### src/rtl/wam_scr_acc.sv
// wam_scr_acc: whack-a-mole score accumulator.
// Rising edges on the hole lines are counted individually into a pending-hit
// queue. A small FSM drains the queue one hit at a time. Each hit adds PTS to a
// BCD working copy of the score, one digit per cycle, and then commits the
// result to registered BCD and binary score outputs. A level pulse is issued
// every LVL_HITS committed hits. The score saturates at the all-9s maximum.
module wam_scr_acc #(
  parameter int N_HOLES  = 8,
  parameter int NDIG     = 3,
  parameter int PTS      = 3,
  parameter int LVL_HITS = 10,
  parameter int PEND_W   = 4,
  parameter int BIN_W    = 10
) (
  input  logic                clk,
  input  logic                clr_n,
  input  logic                en,
  input  logic [N_HOLES-1:0]  hit,
  output logic [4*NDIG-1:0]   score_bcd,
  output logic [BIN_W-1:0]    score_bin,
  output logic                busy,
  output logic                sat,
  output logic                lvl_tick,
  output logic                drop
);

  localparam int MAX   = 10**NDIG - 1;
  localparam int IDX_W = (NDIG > 1) ? $clog2(NDIG) : 1;
  localparam int CNT_W = $clog2(N_HOLES + 1);
  localparam int SUM_W = ((PEND_W > CNT_W) ? PEND_W : CNT_W) + 1;
  localparam int LVL_W = (LVL_HITS > 1) ? $clog2(LVL_HITS) : 1;

  localparam logic [1:0] ST_IDLE   = 2'd0;
  localparam logic [1:0] ST_ADD    = 2'd1;
  localparam logic [1:0] ST_COMMIT = 2'd2;

  localparam logic [PEND_W-1:0] PEND_MAX = '1;
  localparam logic [BIN_W-1:0]  MAX_BIN  = BIN_W'(MAX);

  // Reject parameter sets the datapath cannot represent.
  generate
    if (MAX >= (2**BIN_W)) begin : g_bin_w_check
      $error("wam_scr_acc: BIN_W too narrow to hold the maximum score");
    end
    if (PTS < 1 || PTS > 9) begin : g_pts_check
      $error("wam_scr_acc: PTS must be a single BCD digit 1..9");
    end
    if (LVL_HITS < 1) begin : g_lvl_check
      $error("wam_scr_acc: LVL_HITS must be at least 1");
    end
  endgenerate

  logic [N_HOLES-1:0] hit_q;
  logic [PEND_W-1:0]  pend_q, pend_d;
  logic [1:0]         state_q, state_d;
  logic [3:0]         wrk_q [NDIG];
  logic [3:0]         wrk_d [NDIG];
  logic [IDX_W-1:0]   idx_q, idx_d;
  logic               cy_q, cy_d;
  logic [3:0]         bcd_q [NDIG];
  logic [3:0]         bcd_d [NDIG];
  logic [BIN_W-1:0]   score_bin_q, score_bin_d;
  logic               sat_q, sat_d;
  logic [LVL_W-1:0]   lvl_cnt_q, lvl_cnt_d;
  logic               lvl_tick_q, lvl_tick_d;
  logic               drop_q, drop_d;

  logic [N_HOLES-1:0] rise;
  logic [CNT_W-1:0]   nrise;
  logic [SUM_W-1:0]   pend_sum;
  logic [4:0]         digit_sum;
  logic [BIN_W:0]     bin_sum;

  // Per-line rising edges, counted individually so simultaneous hits all score.
  always_comb begin
    rise  = hit & ~hit_q;
    nrise = '0;
    if (en) begin
      for (int i = 0; i < N_HOLES; i++) begin
        nrise = nrise + CNT_W'(rise[i]);
      end
    end
  end

  // Pending queue: add new hits, retire one per commit, clip and flag losses.
  always_comb begin
    pend_sum = SUM_W'(pend_q) + SUM_W'(nrise) - SUM_W'(state_q == ST_COMMIT);
    if (pend_sum > SUM_W'(PEND_MAX)) begin
      pend_d = PEND_MAX;
      drop_d = 1'b1;
    end else begin
      pend_d = pend_sum[PEND_W-1:0];
      drop_d = 1'b0;
    end
  end

  // Scoring FSM: serial BCD add over the working copy, then commit or saturate.
  always_comb begin
    state_d     = state_q;
    wrk_d       = wrk_q;
    idx_d       = idx_q;
    cy_d        = cy_q;
    bcd_d       = bcd_q;
    score_bin_d = score_bin_q;
    sat_d       = sat_q;
    lvl_cnt_d   = lvl_cnt_q;
    lvl_tick_d  = 1'b0;
    digit_sum   = '0;
    bin_sum     = {1'b0, score_bin_q} + (BIN_W+1)'(PTS);

    case (state_q)
      ST_IDLE: begin
        if (pend_q != '0) begin
          wrk_d   = bcd_q;
          idx_d   = '0;
          cy_d    = 1'b0;
          state_d = ST_ADD;
        end
      end

      ST_ADD: begin
        for (int i = 0; i < NDIG; i++) begin
          if (IDX_W'(i) == idx_q) begin
            digit_sum = {1'b0, wrk_q[i]} + ((i == 0) ? 5'(PTS) : {4'b0, cy_q});
            if (digit_sum > 5'd9) begin
              wrk_d[i] = 4'(digit_sum - 5'd10);
              cy_d     = 1'b1;
            end else begin
              wrk_d[i] = digit_sum[3:0];
              cy_d     = 1'b0;
            end
          end
        end
        if (idx_q == IDX_W'(NDIG - 1)) begin
          state_d = ST_COMMIT;
        end else begin
          idx_d = idx_q + IDX_W'(1);
        end
      end

      ST_COMMIT: begin
        // A carry out of the top digit means the hit would overflow: keep the score.
        if (cy_q) begin
          sat_d = 1'b1;
        end else if (bin_sum > (BIN_W+1)'(MAX)) begin
          for (int i = 0; i < NDIG; i++) begin
            bcd_d[i] = 4'd9;
          end
          score_bin_d = MAX_BIN;
        end else begin
          bcd_d       = wrk_q;
          score_bin_d = bin_sum[BIN_W-1:0];
        end

        if (lvl_cnt_q == LVL_W'(LVL_HITS - 1)) begin
          lvl_cnt_d  = '0;
          lvl_tick_d = 1'b1;
        end else begin
          lvl_cnt_d = lvl_cnt_q + LVL_W'(1);
        end

        // Chain straight into the next hit so back-to-back hits cost NDIG+1 cycles.
        if (pend_d != '0) begin
          wrk_d   = bcd_d;
          idx_d   = '0;
          cy_d    = 1'b0;
          state_d = ST_ADD;
        end else begin
          state_d = ST_IDLE;
        end
      end

      default: state_d = ST_IDLE;
    endcase
  end

  // State registers; reset discards any partial sum in flight.
  always_ff @(posedge clk or negedge clr_n) begin
    if (!clr_n) begin
      hit_q       <= '0;
      pend_q      <= '0;
      state_q     <= ST_IDLE;
      wrk_q       <= '{default: 4'd0};
      idx_q       <= '0;
      cy_q        <= 1'b0;
      bcd_q       <= '{default: 4'd0};
      score_bin_q <= '0;
      sat_q       <= 1'b0;
      lvl_cnt_q   <= '0;
      lvl_tick_q  <= 1'b0;
      drop_q      <= 1'b0;
    end else begin
      hit_q       <= hit;
      pend_q      <= pend_d;
      state_q     <= state_d;
      wrk_q       <= wrk_d;
      idx_q       <= idx_d;
      cy_q        <= cy_d;
      bcd_q       <= bcd_d;
      score_bin_q <= score_bin_d;
      sat_q       <= sat_d;
      lvl_cnt_q   <= lvl_cnt_d;
      lvl_tick_q  <= lvl_tick_d;
      drop_q      <= drop_d;
    end
  end

  generate
    for (genvar gi = 0; gi < NDIG; gi++) begin : g_bcd_out
      assign score_bcd[4*gi +: 4] = bcd_q[gi];
    end
  endgenerate

  assign score_bin = score_bin_q;
  assign busy      = (state_q != ST_IDLE) || (pend_q != '0);
  assign sat       = sat_q;
  assign lvl_tick  = lvl_tick_q;
  assign drop      = drop_q;

endmodule

### config.mk
export PLATFORM = asap7
export DESIGN_NAME = wam_scr_acc
export DESIGN_NICKNAME = d
export VERILOG_FILES = /design/src/rtl/wam_scr_acc.sv
export SDC_FILE = /design/constraint.sdc
export NUM_CORES = 1
export LEC_CHECK = 0
export BUFFER_PORTS_ARGS = -buffer_cell BUFx3_ASAP7_75t_R
export CORE_MARGIN = 1
export CORE_UTILIZATION = 25
export CORNER = BC
export CTS_CLUSTER_SIZE = 28
export DETAILED_ROUTE_END_ITERATION = 10
export PLACE_DENSITY = 0.49
export SLEW_MARGIN = 20
export SYNTH_ARGS = -nofsm -noshare
export SYNTH_HDL_FRONTEND = slang
export SYNTH_SLANG_ARGS = --single-unit
### constraint.sdc
# times in ps, capacitances in fF
create_clock -name clk -period 720 [get_ports clk]
set_input_delay 72 -clock clk [delete_from_list [all_inputs] [get_ports clk]]
set_output_delay 72 -clock clk [all_outputs]
set_load 0.5 [all_outputs]
-- Word level (Yosys, flattened, before mapping)
Cells that the tools add are included.
W data, S select, Z words.
- logic and storage cells: 106
- bits of input ports: 11
- register bits after elaboration: 58
- bitwise gates (word level): 3
- $lt $le $gt $ge: 5
- $add $sub $neg: 18
- eq/ne operators: 14
- reductions and logical operators: 15
- muxes and demuxes: 35
- operator list (kind ; count):
    $mux W12 ; 4
    $mux W4 ; 9
    $pmux W12 S3 ; 1
    $gt A5 B4 Y1 const B ; 4
    $reduce_and A4 Y1 ; 5
    $add A4 B1 Y4 ; 4
    $mux W1 ; 12
    $ne A2 B2 Y1 const B ; 6
    $pmux W2 S3 ; 2
    $sub A4 B4 Y4 const B ; 3
    $add A10 B2 Y11 const B ; 1
    $gt A11 B10 Y1 const B ; 1
    $add A4 B1 Y5 ; 2
    $mux W10 ; 1
    $mux W2 ; 5
    $and A8 B8 Y8 ; 1
    $not A8 Y8 ; 1
    $reduce_bool A4 Y1 ; 2
    $reduce_and A2 Y1 ; 3
    $add A4 B2 Y5 const B ; 1
    $add A4 B4 Y5 ; 1
    $sub A5 B1 Y5 ; 1
    $add A3 B1 Y4 ; 1
    $add A4 B1 Y4 const B ; 1
    16 further kinds ; 18

-- Longest topological paths before layout
Gate-level depths: netlist of run 1.
- word-level depth: 17
- gate-level depth with buffers: 19
- gate-level depth less buffers: 19

-- Worst setup path before layout of run 1
No wires, ideal clock.
- kind: input port to flip-flop
- start: in hit[1]
- end: reg wrk_q[8] (netlist name)
- data arrival time: 592.8 ps
- stages: 19
- path slack: 112.3 ps
- path buffers: 0
- path through: AND2x2 -> FAx1 -> INVx1 -> FAx1 -> INVx1 -> FAx1 -> NOR2x1 -> FAx1 -> OR2x2 -> XOR2x2 -> FAx1 -> FAx1 -> XOR2x2 -> OR4x1 -> OR2x2 -> OR3x1 -> OAI21x1 -> OR4x1 -> AND4x2
- word-level cells in the longest chain between the ends: 16
- ends and longest elaborated chain (what ; RTL line ; text):
    start, declared ; 18 ; input logic [N_HOLES-1:0] hit,
    $and A8 B8 Y8 (*) ; 76 ; rise = hit & ~hit_q;
    $add A1 B1 Y2 (*) ; 80 ; nrise = nrise + CNT_W'(rise[i]);
    $add A2 B1 Y3 (*) ; 80 ;
    $add A3 B1 Y4 (*) ; 80 ;
    $add A4 B1 Y4 (*) (4 in a row) ; 80 ;
    $mux W4 (*) ; 78 ; if (en) begin
    $add A4 B4 Y5 (*) ; 87 ; pend_sum = SUM_W'(pend_q) + SUM_W'(nrise) - SUM_W'(state_q == ST_COMMIT);
    $sub A5 B1 Y5 (*) ; 87 ;
    $gt A5 B4 Y1 ; 88 ; if (pend_sum > SUM_W'(PEND_MAX)) begin
    $mux W4 (*) ; 88 ;
    $reduce_bool A4 Y1 (*) ; 163 ; if (pend_d != '0) begin
    $ne A2 B1 Y1 (no line) (*) ; n/a ;
    $reduce_and A4 Y1 (no line) (*) ; n/a ;
    end signal, assigned ; 196 ; wrk_q <= wrk_d;
    end, declared ; 56 ; logic [3:0] wrk_q [NDIG];
Mark *: on every way between the ends. The rest lies on a longest branch, timed or not.
A chain may end at the register's enable or synchronous reset.

-- Worst setup path after layout of run 1
- start: reg hit_q[1]
- end: reg wrk_q[8] (netlist name)
- word-level cells in the longest chain between the ends: 17
- ends and longest elaborated chain (what ; RTL line ; text):
    start, declared ; 53 ; logic [N_HOLES-1:0] hit_q;
    start signal, assigned ; 193 ; hit_q <= hit;
    $not A8 Y8 (*) ; 76 ;
    $and A8 B8 Y8 (*) ; 76 ;
    $add A1 B1 Y2 (*) ; 80 ;
    $add A2 B1 Y3 (*) ; 80 ;
    $add A3 B1 Y4 (*) ; 80 ;
    $add A4 B1 Y4 (*) (4 in a row) ; 80 ;
    $mux W4 (*) ; 78 ;
    $add A4 B4 Y5 (*) ; 87 ;
    $sub A5 B1 Y5 (*) ; 87 ;
    $gt A5 B4 Y1 ; 88 ;
    $mux W4 (*) ; 88 ;
    $reduce_bool A4 Y1 (*) ; 163 ;
    $ne A2 B1 Y1 (no line) (*) ; n/a ;
    $reduce_and A4 Y1 (no line) (*) ; n/a ;
Marks and branches as above.

==> results.txt, run 1 <==
The number of buffers inserted for hold repair after clock tree synthesis is 0. The count of warnings emitted by yosys is 1. For the worst-skew pair, the clock arrives at the later sink with an insertion delay of approximately 46 ps. The first global-routing pass estimated 1650 um of wire. The startpoint kind of the worst setup timing path is a register.

Across every metal layer, demand over resource in global routing totals 0.0484. The summed negative setup slack over all endpoints is 0 ps. The final instance area came out at between 60 and 70 um^2. The die covers around 270 um^2. The core box area is about 200 um^2. The count of inserted antenna diode cells came out at 0. The number of fill cells in the layout came out at 974.

The startpoint identified for the worst hold timing path is hit[1]. The synthesis-stage register bit count is 58. The achievable frequency is about 1700 MHz.

Counting every sink on the clock net gives 58. The buffer levels on the longest clock path is 2. The remaining number of nets flagged by the antenna check after routing came out at 0.

The worst setup path is captured at a register. The static leakage power is 30.4 nW. The top-area cell type share of the netlist area came out at 0.428. In this run the power density over the cells is 12500 mW/mm^2. The final cell count without fillers came out at ~560. The area used by sequential logic in the layout came out at approximately 22 um^2. The number of global-route vias before repair came to ~3300.

The post-route clock skew is around 2.7 ps. The remaining design rule violation count is 0. The number of hold violations in the final report came out at 0. Of the cells placed in the final design, the portion with a size suffix greater than 1 is 0.281.

The slew at the pin with the worst max-slew slack came out at ~150 ps. The data required time of the worst path came out at around 750 ps. In the finished design, the share of the clock period the worst path needs comes to 0.841. The buffers inserted during post-CTS setup optimization is 0. The HPWL reported at the end of detailed placement is between 700 and 800 um. The buffer type at the clock tree root is BUFx4_ASAP7_75t_R.

The cell area that synthesis handed to floorplanning was slightly above 50 um^2. The average detailed-routed wire length per instance is approximately 1.8 um. The worst relative slew slack came out at 0.529. The number of placement rows came out at 52. The share of the Yosys chip area taken by registers is 0.428. The run finished with clean final reports. The startpoint of the most critical register-to-register path is hit_q[1]. Detailed routing inserted a total of 3587 vias.

The highest ir drop seen on vdd came out at 2070 uV. The total of endpoints with negative setup slack in the final report came out at 0. After detailed routing, the total wire length is 1030 um. At the end of routability-driven placement, the weighted congestion stood at 0.529. The number of nets in the layout came out at ~470. The number of pins exceeding their max-slew limit in the final report came out at 0. The number of gates resized after CTS came out at 0. The endpoint identified for the worst register-to-register timing path is wrk_q[8]. In this run the worst hold path is classified as input pin to register. The global route total overflow came out at 0. The die span in y came out at roughly 16 um. The area growth from synthesis to layout is 17.9%.

The die width is approximately 16 um. The maximum fanout count along the critical path came out at 8. The initial standard-cell utilization of the core is 0.257. In this run the tool buffered the top-level ports with 36 buffer cells. The total number of H-tree levels came out at 3. The cell depth of the worst flop-to-flop path is 19. After clock tree synthesis, the clock-pin slew on the worst setup and hold paths is around 15 ps.

The worst hold path terminates at hit_q[1]. Synthesis instantiated 43 different standard cells from the library. The number of cells in the design after placement came out at 543. The critical path is of the register to register type.

Entering global routing, the biggest net connects 59 pins. The max-cap check violation count is 0. In this run the register-to-register setup slack is 114 ps. Sorting the synthesized cells by area gives the leading types as DFFASRHQNx1_ASAP7_75t_R (43%), NAND2x1_ASAP7_75t_R (4.8%), OA21x2_ASAP7_75t_R (4.6%). The TritonCTS clock tree is built.

The length of the first detailed-routing pass in iterations is 4. The placed cell area came out at slightly below 60 um^2. The combined area of the multi-input logic cells came out at between 20 and 30 um^2. The clock buffer count from CTS is 9. The number of DRC markers in iteration 0 is roughly 150. The clock period minus worst slack is slightly above 600 ps.

The cell depth of the worst min-delay path is 1. The largest area contributor in the netlist is DFFASRHQNx1_ASAP7_75t_R. In this run the count of I/O pins placed on the die edge is 37. The via-per-instance ratio came out at between 6 and 7. Setup repair after global routing left no endpoint under its margin. The cell count after synthesis came out at roughly 370. The arrival time at the worst endpoint is around 640 ps. The average instance in the mapped netlist occupies 0.140 um^2.
-- metal layers --
metal,routed length [um],track usage,vias to the layer above
M2,446,0.115,2079
M5,35,0.0206,0
M6,0,0,0
M3,493,0.0901,139
M1,-,-,1335
M7,0,0,-
M4,54,0.0114,34
-- logic make-up after synthesis --
kind of cell,after synthesis,share of synthesized area
simple gates,122,0.220
flops,58,0.428
fa+ha+maj,9,0.0329
other cells,1,0.000852
compound gates,95,0.209
xor+xnor,12,0.0378
buf+inv,69,0.0718
-- Yosys cell counts --
| library cell | count |
|---|---|
| NAND3x1_ASAP7_75t_R | 1 |
| AO221x1_ASAP7_75t_R | 1 |
| AO21x2_ASAP7_75t_R | 1 |
| OAI22x1_ASAP7_75t_R | 8 |
| MAJx2_ASAP7_75t_R | 2 |
| TIEHIx1_ASAP7_75t_R | 1 |
| AOI211x1_ASAP7_75t_R | 1 |
| AND4x2_ASAP7_75t_R | 2 |
| BUFx3_ASAP7_75t_R | 1 |
| OR3x2_ASAP7_75t_R | 1 |
| OR4x2_ASAP7_75t_R | 1 |
| OR5x1_ASAP7_75t_R | 1 |
| XOR2x2_ASAP7_75t_R | 7 |
| AO32x1_ASAP7_75t_R | 2 |
| XNOR2x1_ASAP7_75t_R | 1 |
| AOI21x1_ASAP7_75t_R | 9 |
| OA211x2_ASAP7_75t_R | 3 |
| AND3x2_ASAP7_75t_R | 1 |
| OR3x1_ASAP7_75t_R | 17 |
| OA22x2_ASAP7_75t_R | 3 |
| AND2x2_ASAP7_75t_R | 13 |
| OR2x2_ASAP7_75t_R | 8 |
| OAI21x1_ASAP7_75t_R | 11 |
| INVx1_ASAP7_75t_R | 49 |
| OA222x2_ASAP7_75t_R | 2 |
| DFFASRHQNx1_ASAP7_75t_R | 58 |
| OA21x2_ASAP7_75t_R | 23 |
| BUFx6f_ASAP7_75t_R | 1 |
| AND4x1_ASAP7_75t_R | 3 |
| OA33x2_ASAP7_75t_R | 2 |
| OR2x4_ASAP7_75t_R | 1 |
| XNOR2x2_ASAP7_75t_R | 4 |
| AO21x1_ASAP7_75t_R | 24 |
| AO33x2_ASAP7_75t_R | 1 |
| AOI22x1_ASAP7_75t_R | 1 |
| AND3x1_ASAP7_75t_R | 18 |
| AND5x2_ASAP7_75t_R | 1 |
| OR4x1_ASAP7_75t_R | 8 |
| NAND2x1_ASAP7_75t_R | 28 |
| AO22x1_ASAP7_75t_R | 3 |
| NOR2x1_ASAP7_75t_R | 18 |
| FAx1_ASAP7_75t_R | 7 |
| BUFx2_ASAP7_75t_R | 18 |
-- power breakdown --
group	total, mW	internal (mW)	switching (mW)
logic	0.402	0.214	0.189
registers	0.243	0.174	0.0688
clock network	0.114	0.0703	0.0439
total	0.759	0.458	0.301
-- sequential cells by signal, indices dropped and copies added (netlist names) --
name       cells
hit_q          8
score_bcd     12
lvl_tick       1
state_q        2
lvl_cnt_q      4
score_bin     10
wrk_q         12
sat            1
drop           1
cy_q           1
pend_q         4
idx_q          2
-- critical path, cell delays in order, from the launching register on --
cell and delay, ps:
DFFASRHQNx1_ASAP7_75t_R 39, AND2x2_ASAP7_75t_R 19, FAx1_ASAP7_75t_R 48, INVx1_ASAP7_75t_R 15, FAx1_ASAP7_75t_R 46, INVx1_ASAP7_75t_R 12, FAx1_ASAP7_75t_R 64, NOR2x1_ASAP7_75t_R 25
FAx1_ASAP7_75t_R 41, OR2x2_ASAP7_75t_R 23, XOR2x2_ASAP7_75t_R 28, FAx1_ASAP7_75t_R 27, FAx1_ASAP7_75t_R 29, XOR2x2_ASAP7_75t_R 25, OR4x1_ASAP7_75t_R 31, OR2x2_ASAP7_75t_R 20
OR3x1_ASAP7_75t_R 22, OAI21x1_ASAP7_75t_R 28, OR4x1_ASAP7_75t_R 21, AND4x2_ASAP7_75t_R 25
-- worst max-delay path by stage --
stage / from / to / slack (ps) / cells after the start
CTS: hit_q[1] / wrk_q[8] / 114 / 19
detailed placement: hit[1] / wrk_q[8] / 71 / 20
global placement: hit[1] / wrk_q[8] / 83 / 20
floorplan: hit[1] / wrk_q[8] / 112 / 19
global route: hit_q[1] / wrk_q[8] / 91 / 19
finish: hit_q[1] / wrk_q[8] / 114 / 19
-- cell type report --
class,count,area share
tie,58,0.0419
inverter,49,0.0354
clock buffer,16,0.0340
multi-input combinational,238,0.423
sequential,58,0.363
tap,104,0.0501
timing repair buffer,36,0.0520
-- cell usage in the layout (no fill, tap or decap), types with 11 or more instances in the layout --
cell type | netlist | layout
AND2x2_ASAP7_75t_R | 13 | 13
AND3x1_ASAP7_75t_R | 18 | 18
AO21x1_ASAP7_75t_R | 24 | 24
BUFx3_ASAP7_75t_R | 1 | 36
DFFASRHQNx1_ASAP7_75t_R | 58 | 58
INVx1_ASAP7_75t_R | 49 | 49
NAND2x1_ASAP7_75t_R | 28 | 28
NOR2x1_ASAP7_75t_R | 18 | 18
OA21x2_ASAP7_75t_R | 23 | 23
OAI21x1_ASAP7_75t_R | 11 | 11
OR3x1_ASAP7_75t_R | 17 | 17
TIEHIx1_ASAP7_75t_R | 1 | 58
-- per-stage QoR --
step	util	setup slack (ps)	hold WS [ps]	power, mW
after floorplan	-	112	36.9	0.600
after global placement	0.292	83.1	38.3	0.647
after detailed placement	0.292	71.0	38.4	0.649
after CTS	0.302	114	22.0	0.765
after global routing	0.302	90.6	19.7	0.792
final	0.302	114	23.9	0.759
Power figures use the tool's default switching activity.
==> run 2: changes to the inputs <==
==> constraint.sdc (replaced) <==
# times in ps, capacitances in fF
create_clock -name clk -period 620 [get_ports clk]
set_input_delay 62 -clock clk [delete_from_list [all_inputs] [get_ports clk]]
set_output_delay 62 -clock clk [all_outputs]
set_load 0.5 [all_outputs]
==> results.txt, run 2 (synthesis gave the netlist of run 1 again) <==
The wire length the detailed router placed on M2 came out at around 430 um. For this run, the slowest stage of the critical path takes 48 ps. Setup repair after global routing left no endpoint under its margin.

The number of placed I/O pins came out at 37. The final estimated routing congestion in global placement is roughly 0.52. The number of DRC markers in iteration 0 is roughly 100. The master of the slowest instance on the critical path is FAx1_ASAP7_75t_R. The number of global-route vias before repair came to between 3000 and 4000. The terminus of the critical flop-to-flop path is wrk_q[11]. The amount of wire on M3 after detailed routing came out at 492 um. The buffers inserted during post-CTS setup optimization came out at 0. The worst setup path is launched from a register. The worst relative slew slack came out at 0.555. The amount of wire on M4 after detailed routing is roughly 56 um.

In this run the worst setup path terminates at wrk_q[11]. The cell class contributing the biggest share of worst-path delay is adder cells. Walking the worst path, the cells encountered are AND2x2 > FAx1 > INVx1 > FAx1 > INVx1 > FAx1 > NOR2x1 > FAx1 > OR2x2 > XOR2x2 > FAx1 > FAx1 > XOR2x2 > OR4x1 > OR2x2 > OR3x1 > OAI21x1 > BUFx3 > OR3x1 > AND2x2. The die span in y came out at 16.3 um. The length of the first detailed-routing pass in iterations came out at 3. IR analysis of the VDD net gives a maximum drop of ~2500 uV. The area growth from synthesis to layout came out at 18.2%. The summed negative setup slack over all endpoints is 0 ps. The flow ran to the end, and the final reports show no timing, DRC or antenna violations. The most critical setup path has its startpoint at hit_q[1]. The total of endpoints with negative setup slack in the final report came out at 0. Dividing the final minimum period by the clock period gives 0.906. The clock tree synthesis step divided the H-tree into 3 levels. The count of buffers added on input and output ports is 36. The most numerous cell type found on the critical path is FAx1_ASAP7_75t_R. The routed design could run at a clock period as short as roughly 560 ps.

The vias after detailed routing came out at ~3500. At the pin with the least slew margin, the transition time is between 100 and 150 ps. The HPWL reported at the end of detailed placement is ~730 um. Counting along the longest clock path gives a buffer depth of 2. The max-cap check violation count is 0. The library cells used most frequently in the layout, excluding fill and tap cells, are DFFASRHQNx1_ASAP7_75t_R (58), TIEHIx1_ASAP7_75t_R (58), INVx1_ASAP7_75t_R (49). The setup check on the worst reg-to-reg path leaves a slack of 58 ps. In this run the most critical hold path is launched from hit[1]. The worst setup path is captured at a register. The total stage count of the critical path came out at 20. For this run, the total global-route usage over all layers was measured as 0.0492. The initial standard-cell utilization of the core is 0.257.

The count of inserted antenna diode cells is 0. The clock transition at the registers of the reported paths is 15 ps. The number of buffers and inverters on the critical path is 3. The cell area power density is around 15000 mW/mm^2.

The number of placement rows came out at between 50 and 60. The number of cells on the worst reg-to-reg path is 20. From left edge to right edge, the die measures 16.3 um. The arrival time at the worst endpoint came out at around 600 ps. The data required time of the worst path came out at 653 ps. The remaining number of nets flagged by the antenna check after routing came out at 0.

The floorplan step defined a die boundary enclosing roughly 270 um^2. Summed over all layers, the routed wires come to ~1000 um. The buffer type at the clock tree root is BUFx4_ASAP7_75t_R. Dividing the detail-routed wire length by the instance count gives between 1.5 and 2 um. The number of pins exceeding their max-slew limit in the final report came out at 0. Counting the buffers created by CTS gives 9. Counting the fill cells in the layout gives about 960. The startpoint of the most critical register-to-register path is hit_q[1]. CTS saw between 50 and 60 sinks. Entering global routing, the biggest net connects slightly below 60 pins.

The insertion delay to the later sink of the worst-skew pair came out at about 46 ps. The number of hold violations in the final report was 0. The worst hold margin came out at ~13 ps. The post-route clock skew is approximately 2.8 ps. The number of gates resized after CTS came out at 0. The cell depth of the worst min-delay path is 1. Dividing the detail-routed via count by the number of cells gives approximately 6.3.

The number of nets in the layout is between 400 and 500. The wire length of the first global-routing pass came out at roughly 1700 um. The global route total overflow is 0. The TritonCTS clock tree is built. The remaining design rule violation count is 0. Based on the critical path, the design can be clocked at up to 1780 MHz. The static leakage power came out at 30.5 nW.

In the final layout, the share of cells above drive strength 1 is 0.284. The path type of the worst min-delay path is input pin to register. The maximum fanout count along the critical path is 5. The worst setup path is of the register to register kind. The core box area came out at 200 um^2. The number of buffers inserted for hold repair after clock tree synthesis is 0.
[run 2: cell count changes in the layout (fill, tap and decap cells not counted), sizes merged]
cell,previous run,this run
BUF,52,54
[run 2: area by class of cell]
class                      instances  area, um^2  share of cell area
multi-input combinational        238        25.6               0.422
sequential                        58        22.0               0.362
timing repair buffer              38        3.32              0.0548
tap                              104        3.03              0.0500
tie                               58        2.54              0.0418
inverter                          49        2.14              0.0353
clock buffer                      16        2.06              0.0339
[run 2: worst min path at each step]
stage              endpoint  slack [ps]
3_5_place_dp   lvl_cnt_q[3]          38
2_1_floorplan  lvl_cnt_q[3]          37
4_1_cts            hit_q[1]          11
6_report           hit_q[1]          13
5_1_grt            hit_q[1]           9
3_3_place_gp   lvl_cnt_q[3]          38
[run 2: power by group]
group / internal (mW) / switching [mW] / leakage (nW)
clock: 0.0816 / 0.0513 / 1.69
sequential: 0.202 / 0.0800 / 6.64
combinational: 0.251 / 0.220 / 22.2
total: 0.535 / 0.352 / 30.5
[run 2: per-stage QoR]
| stage | setup slack, ps | util | cell area (um^2) | power (mW) | std cells |
|---|---|---|---|---|---|
| after detailed placement | 24.1 | 0.293 | 58.7 | 0.759 | 545 |
| after floorplan | 22.3 | - | 53.8 | 0.697 | 423 |
| after global routing | 25.8 | 0.303 | 60.7 | 0.925 | 561 |
| after CTS | 54.8 | 0.303 | 60.7 | 0.892 | 561 |
| final | 58.3 | 0.303 | 60.7 | 0.887 | 561 |
| after global placement | 32.3 | 0.293 | 58.7 | 0.757 | 545 |
[run 2: per-layer routing]
| metal | up-vias | track usage | part of all wire |
|---|---|---|---|
| M5 | 0 | 0.0232 | 0.039 |
| M3 | 147 | 0.0917 | 0.48 |
| M2 | 2013 | 0.114 | 0.42 |
| M6 | 0 | 0 | 0 |
| M7 | - | 0 | 0 |
| M4 | 39 | 0.0130 | 0.055 |
| M1 | 1339 | - | - |
==> run 3: changes to the inputs <==
--- a/config.mk
+++ b/config.mk
@@ -6,12 +6,14 @@
 export NUM_CORES = 1
 export LEC_CHECK = 0
 export BUFFER_PORTS_ARGS = -buffer_cell BUFx3_ASAP7_75t_R
+export CELL_PAD_IN_SITES_DETAIL_PLACEMENT = 0
+export CELL_PAD_IN_SITES_GLOBAL_PLACEMENT = 1
 export CORE_MARGIN = 1
 export CORE_UTILIZATION = 25
 export CORNER = BC
 export CTS_CLUSTER_SIZE = 28
 export DETAILED_ROUTE_END_ITERATION = 10
-export PLACE_DENSITY = 0.49
+export PLACE_DENSITY = 0.56
 export SLEW_MARGIN = 20
 export SYNTH_ARGS = -nofsm -noshare
 export SYNTH_HDL_FRONTEND = slang
==> results.txt, run 3 (synthesis gave the netlist of run 1 again) <==
The run finished with clean final reports. The TritonCTS clock tree is built. The number of placed I/O pins is 37. The slew at the pin with the worst max-slew slack is between 100 and 150 ps. The area of the die came out at between 200 and 300 um^2. By startpoint and endpoint, the worst setup path is classified as register to register. The repair_antennas step left the layout with diodes totalling 0. The clock arrives with ~2.8 ps of skew. The data required time of the worst path is about 650 ps. The achievable frequency is ~1800 MHz. The combined global-route utilization of all metal layers came out at 0.0496. The vias after detailed routing is 3536.

The detailed router finished its first iteration with 101 violations. Subtracting the final worst setup slack from the clock period gives approximately 560 ps. The max-cap check violation count is 0.

The number of gates resized after CTS came out at 0. The post-layout utilization of the core came out at 0.300. The type of element capturing the critical path is a register. The combined area of the multi-input logic cells came out at between 20 and 30 um^2. The die width came out at 16.3 um. Summing all flip-flop and latch instances after layout gives around 22 um^2. The total overflow left after global routing is 0.

The total wirelength of the detailed-routed design is about 1000 um. The static leakage power came out at approximately 30 nW. The summed negative setup slack over all endpoints is 0 ps. Setup repair after global routing left no endpoint under its margin. STA classifies the critical path startpoint as a register.

The first global-routing pass estimated 1670 um of wire. Clock latency on the worst-skew pair, taken at its later pin, is approximately 45 ps. The clock transition at the registers of the reported paths came out at 14 ps. The length of the first detailed-routing pass in iterations is 3. The average detailed-routed wire length per instance is 1.87 um. Relative to the synthesized area, the layout overhead comes to 16.9%.

Counting instances, the worst hold path has a depth of 1. The min-delay analysis places its worst path in the category input pin to register. The floorplan step defined a core boundary enclosing about 200 um^2. The number of hold violations in the final report is 0.

The buffers inserted during post-CTS setup optimization is 0. The final layout contains 470 nets. Of all nets on the critical path, the largest fanout is 5. Using the TritonRoute via totals, the vias-per-cell ratio works out to approximately 6.3. Dividing total power by cell area gives a power density of 14200 mW/mm^2. The sink count of the clock tree is 58. The number of fill cells in the layout came out at roughly 1000. TritonCTS created 9 clock buffers. The number of buffers inserted for hold repair after clock tree synthesis came out at 0.

Of the available clock period, the critical path in the final layout requires 0.906. The arrival time at the worst endpoint is 593 ps. The initial standard-cell utilization of the core came out at 0.257. The total number of H-tree levels is 3. The count of nets left with antenna violations once routing finished came out at 0. The maximum number of pins on one net before global-route repair is 59. The ratio of cells with drive above 1 in the final layout is 0.280. The HPWL reported at the end of detailed placement is about 740 um. No sink is reached through more buffers than the 2 on the longest clock path. The highest ir drop seen on vdd came out at 2090 uV. The number of global-route vias before repair came to 3300. The final estimated routing congestion in global placement is ~0.53. After detailed routing, the number of remaining DRC violations is 0. Buffers placed on the I/O ports in this run total 36. The number of pins exceeding their max-slew limit in the final report was 0. The worst relative slew slack is 0.547. The worst hold margin came out at 14.2 ps. The library cells used most frequently in the layout, excluding fill and tap cells, are DFFASRHQNx1_ASAP7_75t_R (58), TIEHIx1_ASAP7_75t_R (58), INVx1_ASAP7_75t_R (49). The total of endpoints with negative setup slack in the final report came out at 0. The buffer type at the clock tree root is BUFx4_ASAP7_75t_R. The number of placement rows came out at 52. The cell depth of the worst flop-to-flop path came out at 20.

The die span in y came out at 16.3 um.
-- run 3: changes by cell type in the layout (fill, tap and decap cells not counted) --
cell / delta
BUFx12_ASAP7_75t_R: -1
BUFx8_ASAP7_75t_R: -3
BUFx2_ASAP7_75t_R: +1
-- run 3: stage by stage --
step	std cells	setup WS, ps	power, mW	instance area, um^2
finish	558	58.5	0.854	60.0
global route	558	33.0	0.892	60.0
CTS	558	56.1	0.860	60.0
detailed placement	545	23.9	0.759	58.7
global placement	545	32.4	0.759	58.7
floorplan	423	22.3	0.697	53.8
-- run 3: layout make-up --
cell class	count	share of cell area
multi-input cells	238	0.427
flip-flops and latches	58	0.366
repair buffers	38	0.0554
well taps	104	0.0505
tie cells	58	0.0423
inverters	49	0.0357
clock buffers	13	0.0228
-- run 3: where the power goes --
group	internal [mW]	switching [mW]	total, mW
logic	0.251	0.220	0.471
clock network	0.0514	0.0478	0.0993
registers	0.202	0.0812	0.284
total	0.505	0.349	0.854
-- run 3: final timing paths --
check | from | end | slack, ps
max | hit_q[1] | wrk_q[11] | 59
min | hit[1] | hit_q[1] | 14
max reg2reg | hit_q[1] | wrk_q[11] | 59
min reg2reg | lvl_cnt_q[3] | lvl_cnt_q[3] | 39
max in group asynchronous | clr_n | score_bin[4] | 550
min in group asynchronous | clr_n | lvl_tick | 38
-- run 3: routing by layer --
| layer | track usage | vias to the layer above | wire length (um) |
|---|---|---|---|
| M7 | 0 | - | 0 |
| M6 | 0 | 0 | 0 |
| M5 | 0.0186 | 0 | 34 |
| M4 | 0.0156 | 31 | 52 |
| M3 | 0.0899 | 117 | 481 |
| M2 | 0.120 | 2052 | 475 |
| M1 | - | 1336 | - |
-- run 3: critical path, cell delays in order (launching register included) --
cell and delay, ps:
DFFASRHQNx1_ASAP7_75t_R 39, AND2x2_ASAP7_75t_R 19, FAx1_ASAP7_75t_R 47, INVx1_ASAP7_75t_R 15
FAx1_ASAP7_75t_R 46, INVx1_ASAP7_75t_R 12, FAx1_ASAP7_75t_R 42, NOR2x1_ASAP7_75t_R 20
FAx1_ASAP7_75t_R 39, OR2x2_ASAP7_75t_R 23, XOR2x2_ASAP7_75t_R 28, FAx1_ASAP7_75t_R 27
FAx1_ASAP7_75t_R 28, XOR2x2_ASAP7_75t_R 25, OR4x1_ASAP7_75t_R 31, OR2x2_ASAP7_75t_R 20
OR3x1_ASAP7_75t_R 22, OAI21x1_ASAP7_75t_R 16, BUFx3_ASAP7_75t_R 22, OR3x1_ASAP7_75t_R 12
AND2x2_ASAP7_75t_R 14
